[config.mk]
export PLATFORM = ihp-sg13g2
export DESIGN_NAME = tt_eval_seq
export DESIGN_NICKNAME = d
export VERILOG_FILES = /design/src/rtl/tt_eval_seq.sv
export SDC_FILE = /design/constraint.sdc
export NUM_CORES = 1
export LEC_CHECK = 0
export BUFFER_PORTS_ARGS = -buffer_cell sg13g2_buf_2
export CORE_ASPECT_RATIO = 1.25
export CORE_UTILIZATION = 59
export CTS_BUF_LIST = sg13g2_buf_4 sg13g2_buf_8
export CTS_CLUSTER_DIAMETER = 80
export CTS_CLUSTER_SIZE = 6
export DETAILED_ROUTE_END_ITERATION = 10
export GPL_TIMING_DRIVEN = 0
export MAX_ROUTING_LAYER = Metal4
export PLACE_DENSITY = 0.87
export SLEW_MARGIN = 30
export SYNTH_ARGS = -nofsm -noshare
export SYNTH_HDL_FRONTEND = slang
export SYNTH_SLANG_ARGS = --single-unit
export TNS_END_PERCENT = 100
[constraint.sdc]
create_clock -name clk -period 1.4 [get_ports clk]
set_input_delay 0.07 -clock clk [delete_from_list [all_inputs] [get_ports clk]]
set_output_delay 0.07 -clock clk [all_outputs]
set_load 0.02 [all_outputs]
[src/rtl/tt_eval_seq.sv]
// rtl/tt_eval_seq.sv - run-time reloadable truth-table evaluator with serial load and exhaustive sweep
module tt_eval_seq #(
    parameter int                       N_IN       = 3,
    parameter logic [(1 << N_IN) - 1:0] DEFAULT_TT = 8'h9A
) (
    input  logic                 clk,
    input  logic                 rst_n,
    input  logic                 in_valid,
    input  logic [N_IN - 1:0]    in,
    output logic                 f,
    output logic                 f_valid,
    input  logic                 load_start,
    input  logic                 cfg_en,
    input  logic                 cfg_bit,
    output logic                 load_done,
    input  logic                 sweep_start,
    output logic [(1 << N_IN) - 1:0] sweep_vec,
    output logic [N_IN:0]        ones_cnt,
    output logic                 sweep_done,
    output logic                 busy
);

    localparam int             TT_W    = 1 << N_IN;
    localparam logic [N_IN:0]  CNT_END = (N_IN + 1)'(TT_W);

    localparam logic [1:0] ST_IDLE  = 2'd0;
    localparam logic [1:0] ST_LOAD  = 2'd1;
    localparam logic [1:0] ST_SWEEP = 2'd2;

    logic [1:0]         state;
    logic [TT_W - 1:0]  tt;
    logic [TT_W - 1:0]  shadow;
    // One counter serves as the load bit counter and the sweep index; the
    // extra MSB lets "all 2^N_IN positions done" be seen without wrapping.
    logic [N_IN:0]      cnt;
    logic [N_IN - 1:0]  pos;

    assign pos  = cnt[N_IN - 1:0];
    assign busy = (state == ST_LOAD) || (state == ST_SWEEP);

    // Mode sequencing and the shared load/sweep counter.
    always_ff @(posedge clk or negedge rst_n) begin
        if (!rst_n) begin
            state <= ST_IDLE;
            cnt   <= '0;
        end else begin
            case (state)
                ST_IDLE: begin
                    if (load_start) begin
                        state <= ST_LOAD;
                        cnt   <= '0;
                    end else if (sweep_start) begin
                        state <= ST_SWEEP;
                        cnt   <= '0;
                    end
                end
                ST_LOAD: begin
                    if (cnt == CNT_END) begin
                        state <= ST_IDLE;
                    end else if (cfg_en) begin
                        cnt <= cnt + 1'b1;
                    end
                end
                ST_SWEEP: begin
                    if (cnt == CNT_END) begin
                        state <= ST_IDLE;
                    end else begin
                        cnt <= cnt + 1'b1;
                    end
                end
                default: state <= ST_IDLE;
            endcase
        end
    end

    // Shadow fill during load; the active table only changes in one commit step.
    always_ff @(posedge clk or negedge rst_n) begin
        if (!rst_n) begin
            tt        <= DEFAULT_TT;
            shadow    <= '0;
            load_done <= 1'b0;
        end else begin
            load_done <= 1'b0;
            if (state == ST_LOAD) begin
                if (cnt == CNT_END) begin
                    tt        <= shadow;
                    load_done <= 1'b1;
                end else if (cfg_en) begin
                    shadow[pos] <= cfg_bit;
                end
            end
        end
    end

    // Single-cycle evaluation from IDLE; F holds between results.
    always_ff @(posedge clk or negedge rst_n) begin
        if (!rst_n) begin
            f       <= 1'b0;
            f_valid <= 1'b0;
        end else begin
            f_valid <= 1'b0;
            if (state == ST_IDLE && !load_start && !sweep_start && in_valid) begin
                f       <= tt[in];
                f_valid <= 1'b1;
            end
        end
    end

    // Sweep capture of the response vector and its minterm count.
    always_ff @(posedge clk or negedge rst_n) begin
        if (!rst_n) begin
            sweep_vec  <= '0;
            ones_cnt   <= '0;
            sweep_done <= 1'b0;
        end else begin
            sweep_done <= 1'b0;
            if (state == ST_IDLE && !load_start && sweep_start) begin
                sweep_vec <= '0;
                ones_cnt  <= '0;
            end else if (state == ST_SWEEP) begin
                if (cnt == CNT_END) begin
                    sweep_done <= 1'b1;
                end else begin
                    sweep_vec[pos] <= tt[pos];
                    ones_cnt       <= ones_cnt + {{N_IN{1'b0}}, tt[pos]};
                end
            end
        end
    end

endmodule
==> impl_metrics.ini, run 1 <==
[run_status]
outcome = completed

[placement]
dpl.hpwl_microns = 5020
place.gp.congestion = 0.569
place_inst = 256
place_ws_ps = 4.15
portBuffers = 26

[logic_synthesis]
synthFlopType = dfrbpq_1
ys_types = 33
synth.yosys.seq_area_share = 0.494
synth_area_sq_mm = 0.00377
synth_seq_cells = 38
syn_nets = 226
syn_avg_cell_area_sq_um = 17.5
netlist_instances = 216
ys_warn_count = 1

[sta]
fin_crit_sh = 0.933
setup_slack_ps = 93.6
worstMarginPinSlew_ps = 242
min_period_ps = 1310
setup_viol = 0
finClkSkew_ps = 5.91
max_slew_margin = 0.903
hold_slack_ps = 73.5
finalHoldViolCount = 0
drv_fanout = 0
tns_ps = 0
rsz0062_at_grt = false
maxSlewViolCount = 0
fmaxAchievable_mhz = 765

[final_layout]
instances_no_fill = 269
num_antenna_cells = 0
area.growth.synth_to_final_pct = 13.9
fillerInstances = 279
layout-drive-gt1-share = 0.253
finish.net_count = 279
multi_input_area_sq_mm = 0.00172
seq_area_sq_mm = 0.00186

[power]
power_frac_clock = 0.116
power.density_mw_per_mm2 = 961
p_leak_nw = 147
seq_power_share = 0.527
total_power_mw = 4.13
p_sw_frac = 0.289
p_sw_mw = 1.19
vdd_ir_drop_max_uv = 9700
p_int_mw = 2.93
combPwrFrac = 0.358

[floorplan]
die_x_microns = 107
die_h_microns = 124
start_util = 0.611
dieArea_sq_mm = 0.0132
rows = 23
core_area_sq_mm = 0.00618
io_pins = 27
tapCellCount = 0

[route]
vias_per_cell = 6.30
dr.first_iter.drc_count = 122
wirelength_microns = 6500
drc = 0
dr.pass1.iters = 4
ant_nets = 0
vias = 1695
wl_per_cell_microns = 24.2

[cts]
worstSkewPairLatency_ps = 220
cts_buffers = 9
cts-root-buf = buf_4
cts_tree = done
htreeDepth = 3
cts.sinks = 38
ctsLongestPathBuffers = 2
clkTransAtPathRegs_ps = 40
hold_buffers = 0

[worst_setup_path]
critPathMaxFanout = 8
critPathArrivalTime_ps = 1410
rr_startpoint = cnt[2]
setup.worst_path.class = reg2reg
startpoint_type = flip-flop
crit_path_start = cnt[2]
end_kind = flip-flop
required_ps = 1500

[grt]
gr-total-overflow = 0
grt_start_max_net_pins = 9
grt_pass1_vias = 1652
antenna_found_initial = 0
grt_pass1_wl_microns = 10500
grt.total_usage = 0.100

[min_path]
hold_path_class = in2reg
min_from = load_start

[run]
cap_violations = 0
[through the flow]
stage           util  area, sq um
2_1_floorplan      -         3770
3_3_place_gp   0.649         4010
3_5_place_dp   0.665         4110
4_1_cts        0.689         4260
5_1_grt        0.695         4290
6_report       0.695         4290
[what timing repair did]
action | 4_1_cts | 5_1_grt
gates resized for setup | 1 | 6
endpoints found under the setup margin | 2 | 16
pin swaps | 0 | 0
setup buffers | 0 | 2
[area by class of cell]
class,count,area share
buffer,10,0.0330
clock buffer,9,0.0304
clock inverter,2,0.00253
inverter,13,0.0165
multi-input combinational,155,0.401
sequential,38,0.433
timing repair buffer,42,0.0837
[synthesized netlist by cell type (3+ instances only)]
cell type  number  share of area
a21oi_1        10          0.024
a21oi_2         8          0.031
and2_1          7          0.017
and3_1          3          0.010
buf_2           3         0.0072
buf_8           3          0.019
dfrbpq_1       38           0.49
inv_1          13          0.019
mux2_1         16          0.077
nand2_1        14          0.027
nand2_2         3         0.0087
nand2b_1        3         0.0072
nand3_1         8          0.019
nand3b_1        3          0.010
nand4_1         4          0.012
nor2_1         17          0.033
nor3_1         16          0.038
o21ai_1        21          0.051
[cell families after synthesis]
family | share of synthesized area
compound gates | 0.126
buf+inv | 0.0563
flops | 0.494
mux | 0.0972
simple gates | 0.228
[routing by layer]
layer	global-route usage	wire [microns]	up-vias
Metal1	-	-	898
Metal4	0	325	0
Metal3	0.0932	2420	53
Metal2	0.209	3750	744
Metal5	-	0	-
[state kept, by name, indices dropped and copies added (netlist names), 2 cells and up]
signal	cells
ones_cnt	4
tt	8
shadow	8
sweep_vec	8
cnt	4
state	2
[path summary, 6_finish.rpt]
| check | end | slack (ps) | depth (start not counted) |
|---|---|---|---|
| max | tt[6] | 90 | 8 |
| min | state[0] | 70 | 3 |
| min in group asynchronous | tt[7] | 200 | 2 |
| min reg2reg | tt[7] | 280 | 1 |
| max reg2reg | tt[6] | 90 | 8 |
| max in group asynchronous | tt[1] | 420 | 5 |
[placed cells by master, fill, tap and decap left out, drive strengths merged]
| cell type | synthesis | final |
|---|---|---|
| nand2b | 3 | 3 |
| or2 | 2 | 2 |
| nor3 | 17 | 17 |
| mux4 | 2 | 2 |
| nor2b | 4 | 4 |
| inv | 13 | 15 |
| buf | 10 | 61 |
| nand3 | 8 | 8 |
| o21ai | 21 | 21 |
| nand3b | 3 | 3 |
| a21o | 3 | 3 |
| a21oi | 18 | 18 |
| nand2 | 17 | 17 |
| or4 | 2 | 2 |
| and3 | 3 | 3 |
| a221oi | 1 | 1 |
| dfrbpq | 38 | 38 |
| mux2 | 16 | 16 |
| a22oi | 2 | 2 |
| nor2 | 19 | 19 |
| and2 | 7 | 7 |
| nor4 | 3 | 3 |
| nand4 | 4 | 4 |
[power groups by stage]
stage	Combinational, mW	Sequential (mW)	Clock [mW]
floorplan	1.05	2.19	0
global placement	1.36	2.19	0
detailed placement	1.44	2.20	0
CTS	1.45	2.18	0.487
global route	1.62	2.22	0.523
finish	1.48	2.17	0.477
[worst max-delay path: stages, from the launching register on]
cell	delay (ps)
dfrbpq_1	220
buf_8	100
buf_2	110
nand2b_1	140
nor2_2	130
nand2_2	100
buf_4	100
buf_1	130
mux2_1	150
Power figures use the tool's default switching activity.
==> inputs of run 2 (changes only) <==
Settings changed: ABC_AREA set to 1, CORE_UTILIZATION 59 to 58, PLACE_DENSITY 0.87 to 0.86.
==> run 2 against run 1 <==
Net effect:
- sequential share of layout area increased by 3.3 points
- wire length decreased by 7.1%
- first-iteration DRC count decreased by 11%
- sequential cell count unchanged
- combinational power decreased by 36%
- count of clock-buffer cells in the layout unchanged
- largest power group unchanged
==> impl_metrics.ini, run 2 <==
[min_path]
hold_path_end = f_valid
hold_path_class = in2reg
min_from = in_valid
whs_path_depth = 2

[worst_setup_path]
rr_endpoint = tt[3]
required_ps = 1480
critPathMaxFanout = 8
r2r_slack_ps = 120
rr_worst_depth = 7
startpoint_type = flip-flop
critPathArrivalTime_ps = 1360
end_kind = flip-flop
rr_startpoint = cnt[0]
setup.worst_path.class = reg2reg

[route]
metal4_length_microns = 229
dr.pass1.iters = 4
wl_per_cell_microns = 21.4
routed-wl-metal3_microns = 2340
highest_layer = Metal4
metal2Wirelength_microns = 3470
wirelength_microns = 6040
vias = 1677
ant_nets = 0
vias_per_cell = 5.95
drc = 0
dr.first_iter.drc_count = 108

[sta]
setup_viol = 0
min_period_ps = 1280
max_slew_margin = 0.890
finClkSkew_ps = 7.64
fmaxAchievable_mhz = 783
drv_fanout = 0
maxSlewViolCount = 0
fin_crit_sh = 0.912
worstMarginPinSlew_ps = 275
finalHoldViolCount = 0
hold_slack_ps = 34.7

[final_layout]
multi_input_area_sq_mm = 0.00141
largestRegisters = shadow (8), sweep_vec (8), tt (8)
mostFrequentLayoutCells = 41 x nand2_1, 37 x dfrbpq_1, 30 x buf_2
fin_util = 0.700
fillerInstances = 280
seq_area_sq_mm = 0.00186
design_area_sq_mm = 0.00400
num_antenna_cells = 0
final_common_cell = nand2_1
finish.net_count = 292
layout-drive-gt1-share = 0.206
area.growth.synth_to_final_pct = 14.9

[floorplan]
tapCellCount = 0
start_util = 0.609
dieArea_sq_mm = 0.0127
die_x_microns = 104
die_h_microns = 122
io_pins = 27
rows = 22
core_area_sq_mm = 0.00571

[logic_synthesis]
synth_seq_cells = 38
synthTopCellsByArea = dfrbpq_1 54%, nand2_1 9.0%, o21ai_1 6.5%
synth_common_cells = 43 x nand2_1, 38 x dfrbpq_1, 28 x inv_1
synth_top_area_frac = 0.535
ys_warn_count = 1
synthFlopType = dfrbpq_1
syn_avg_cell_area_sq_um = 15.1
synth.yosys.seq_area_share = 0.535
syn_nets = 241
yosysMostFrequentCell = nand2_1
synth_area_sq_mm = 0.00348
ys_types = 21
netlist_instances = 231
synth_top_area_cell = dfrbpq_1

[power]
combPwrFrac = 0.277
seq_power_share = 0.583
power.density_mw_per_mm2 = 850
p_leak_nw = 128
p_sw_frac = 0.276
vdd_ir_drop_max_uv = 6660
power_frac_clock = 0.140
p_sw_mw = 0.937
p_int_mw = 2.46

[grt]
gr-total-overflow = 0
grt_pass1_wl_microns = 9850
grt_start_max_net_pins = 9
grt.total_usage = 0.101
antenna_found_initial = 0
grt_pass1_vias = 1660

[cts]
htreeDepth = 3
hold_buffers = 0
cts.sinks = 38
cts_buffers = 9
worstSkewPairLatency_ps = 220
cts_tree = done
ctsLongestPathBuffers = 2
cts-root-buf = buf_4
clkTransAtPathRegs_ps = 40

[run_status]
outcome = completed

[placement]
dpl_cell_area_sq_mm = 0.00379
place.gp.congestion = 0.578
dpl.hpwl_microns = 4660
portBuffers = 26

[run]
cap_violations = 0
[run 2: cell types whose count changed after synthesis, sizes merged, moves of 4 or more]
cell / previous run / this run
and2: 7 / 3
buf: 10 / 4
inv: 13 / 30
mux2: 16 / 3
nand2: 17 / 47
nor2b: 4 / 9
o21ai: 21 / 25
[run 2: critical path: stages (launching register included)]
cell	delay [ps]
dfrbpq_1	250
nor2_2	140
nand2_2	100
nor2_1	110
nand2_2	140
buf_2	120
buf_1	140
o21ai_1	130
[run 2: final cells by class]
cell class | count | share of cell area
buffer | 4 | 0.0163
inverter | 30 | 0.0431
multi-input combinational | 159 | 0.352
clock buffer | 9 | 0.0327
clock inverter | 2 | 0.00272
timing repair buffer | 40 | 0.0872
sequential | 38 | 0.466
[run 2: how the worst max path moves through the flow]
| stage | start | end | slack [ps] |
|---|---|---|---|
| final | cnt[0] | tt[3] | 120 |
| after global routing | cnt[0] | tt[3] | -2 |
| after CTS | cnt[1] | ones_cnt[0] | 20 |
| after detailed placement | cnt[2] | ones_cnt[0] | -60 |
| after global placement | cnt[1] | ones_cnt[0] | 180 |
| after floorplan | cnt[1] | ones_cnt[3] | 400 |
[run 2: through the flow]
step	cells	worst slack, ps	total power, mW	TNS, ps
global route	282	-1.84	3.58	-1.84
finish	282	123	3.40	0
detailed placement	267	-60.5	2.89	-294
CTS	278	20.4	3.37	0
global placement	257	179	2.83	0
floorplan	231	396	2.58	0
[run 2: cells by family after synthesis]
family | after synthesis | synth area share
AND/OR/NAND/NOR | 114 | 0.272
multiplexers | 3 | 0.0156
AO/OA/AOI/OAI | 42 | 0.110
flip-flops | 38 | 0.535
buffers and inverters | 34 | 0.0678
[run 2: routing by layer]
| metal | vias to the layer above | GRT usage |
|---|---|---|
| Metal5 | - | - |
| Metal4 | 0 | 0.00238 |
| Metal3 | 42 | 0.0992 |
| Metal2 | 752 | 0.204 |
| Metal1 | 883 | - |
[run 2: what timing repair did]
item                                    4_1_cts  5_1_grt
endpoints found under the hold margin         0        0
setup buffers                                 0        4
gates resized for setup                       4        8
pin swaps                                     0        3
endpoints found under the setup margin        9       17
gates cloned                                  0        0
[run 2: power by group through the flow]
stage	Combinational [mW]	Sequential [mW]	Clock [mW]
CTS	0.908	1.98	0.482
floorplan	0.546	2.03	0
detailed placement	0.897	1.99	0
finish	0.943	1.98	0.475
global route	1.04	2.00	0.526
global placement	0.848	1.98	0
==> inputs of run 3 (changes only) <==
--- a/config.mk
+++ b/config.mk
@@ -17,5 +17,5 @@
 export MAX_ROUTING_LAYER = Metal4
 export PLACE_DENSITY = 0.86
-export SLEW_MARGIN = 30
+export SLEW_MARGIN = 10
 export SYNTH_ARGS = -nofsm -noshare
 export SYNTH_HDL_FRONTEND = slang
==> constraint.sdc (replaced) <==
create_clock -name clk -period 1.4 [get_ports clk]
set_input_delay 0.28 -clock clk [delete_from_list [all_inputs] [get_ports clk]]
set_output_delay 0.28 -clock clk [all_outputs]
set_load 0.02 [all_outputs]
==> run 3 against run 2 <==
Net effect:
- largest cell class unchanged
- wire length down 0.22%
- critical endpoint is now ones_cnt[2]
- non-clock buffer count unchanged
- clock skew is essentially flat
==> impl_metrics.ini, run 3 (synthesis gave the netlist of run 2 again) <==
[run_status]
outcome = completed

[route]
wl_per_cell_microns = 21.4
drc = 0
vias_per_cell = 5.96
dr.first_iter.drc_count = 99
vias = 1680
wirelength_microns = 6030
ant_nets = 0
dr.pass1.iters = 4

[min_path]
hold_path_class = in2reg
min_from = in_valid
whs_path_depth = 2
hold_path_end = f_valid

[power]
vdd_ir_drop_max_uv = 6660
total_power_mw = 3.40
p_leak_nw = 128
power.density_mw_per_mm2 = 851

[sta]
setup_viol = 0
drv_fanout = 0
min_period_ps = 1270
worstMarginPinSlew_ps = 264
finClkSkew_ps = 7.56
hold_slack_ps = 245
fmaxAchievable_mhz = 785
maxSlewViolCount = 0
finalHoldViolCount = 0
max_slew_margin = 0.895
fin_crit_sh = 0.910
tns_ps = 0

[grt]
gr-total-overflow = 0
antenna_found_initial = 0
grt_start_max_net_pins = 9
grt_pass1_vias = 1660
grt_pass1_wl_microns = 9850
grt.total_usage = 0.101

[floorplan]
die_x_microns = 104
io_pins = 27
start_util = 0.609
dieArea_sq_mm = 0.0127
rows = 22
tapCellCount = 0
die_h_microns = 122
core_area_sq_mm = 0.00571

[worst_setup_path]
required_ps = 1510
r2r_slack_ps = 130
critPathMaxFanout = 8
rr_startpoint = cnt[2]
rr_endpoint = ones_cnt[2]
rr_worst_depth = 13
startpoint_type = flip-flop
critPathArrivalTime_ps = 1380
setup.worst_path.class = reg2reg
end_kind = flip-flop

[run]
cap_violations = 0

[final_layout]
num_antenna_cells = 0
finish.net_count = 292
mostFrequentLayoutCells = 41 x nand2_1, 37 x dfrbpq_1, 30 x buf_2
final_common_cell = nand2_1
layout-drive-gt1-share = 0.209
design_area_sq_mm = 0.00400
largestRegisters = shadow (8), sweep_vec (8), tt (8)
area.growth.synth_to_final_pct = 15.0

[cts]
cts_buffers = 9
ctsLongestPathBuffers = 2
cts.sinks = 38
worstSkewPairLatency_ps = 220
htreeDepth = 3
clkTransAtPathRegs_ps = 40
hold_buffers = 0
cts-root-buf = buf_4
cts_tree = done

[placement]
place.gp.congestion = 0.578
dpl_cell_area_sq_mm = 0.00379
dpl.hpwl_microns = 4660
portBuffers = 26
run 3: what timing repair did:
| item | in CTS | in global routing |
|---|---|---|
| setup endpoints to repair | 9 | 18 |
| cloned | 0 | 0 |
| pin swaps | 0 | 3 |
| setup buffers | 0 | 4 |
| gates resized for setup | 4 | 9 |
run 3: worst max-delay path by stage:
stage	start	to	slack (ps)	cells past startpoint
floorplan	cnt[1]	ones_cnt[3]	400	10
global route	cnt[0]	tt[3]	-2	8
detailed placement	cnt[2]	ones_cnt[0]	-60	12
CTS	cnt[1]	ones_cnt[0]	20	10
finish	cnt[2]	ones_cnt[2]	130	13
global placement	cnt[1]	ones_cnt[0]	180	7
run 3: report_power, final:
part           switching, mW  internal (mW)
clock                  0.237          0.240
sequential             0.131           1.85
combinational          0.573          0.373
total                  0.941           2.46
run 3: worst max-delay path, stage by stage (launching register included):
cell and delay, ps:
dfrbpq_1 190, buf_8 70, buf_4 110, inv_4 50
nor2b_2 100, nand2_1 40, nand2_1 60, nor2_2 70
nand2_2 90, buf_8 100, buf_2 110, nand3_1 50
nand2_1 50, nor2_1 60
run 3: layout make-up:
type	count	area (sq um)
Buffer	4	65.3
Clock buffer	9	131
Clock inverter	2	10.9
Fill cell	280	1710
Inverter	30	172
Multi-Input combinational cell	159	1410
Sequential cell	38	1860
Timing Repair Buffer	40	348
run 3: per-layer routing:
layer | GRT usage | wire length, microns
Metal5 | - | 0
Metal4 | 0.00238 | 257
Metal3 | 0.0992 | 2350
Metal2 | 0.204 | 3420
run 3: through the flow:
| step | instances | setup WS (ps) | utilization |
|---|---|---|---|
| finish | 282 | 126 | 0.701 |
| floorplan | 231 | 396 | - |
| global placement | 257 | 179 | 0.651 |
| detailed placement | 267 | -60.5 | 0.663 |
| CTS | 278 | 20.4 | 0.691 |
| global route | 282 | -1.83 | 0.701 |
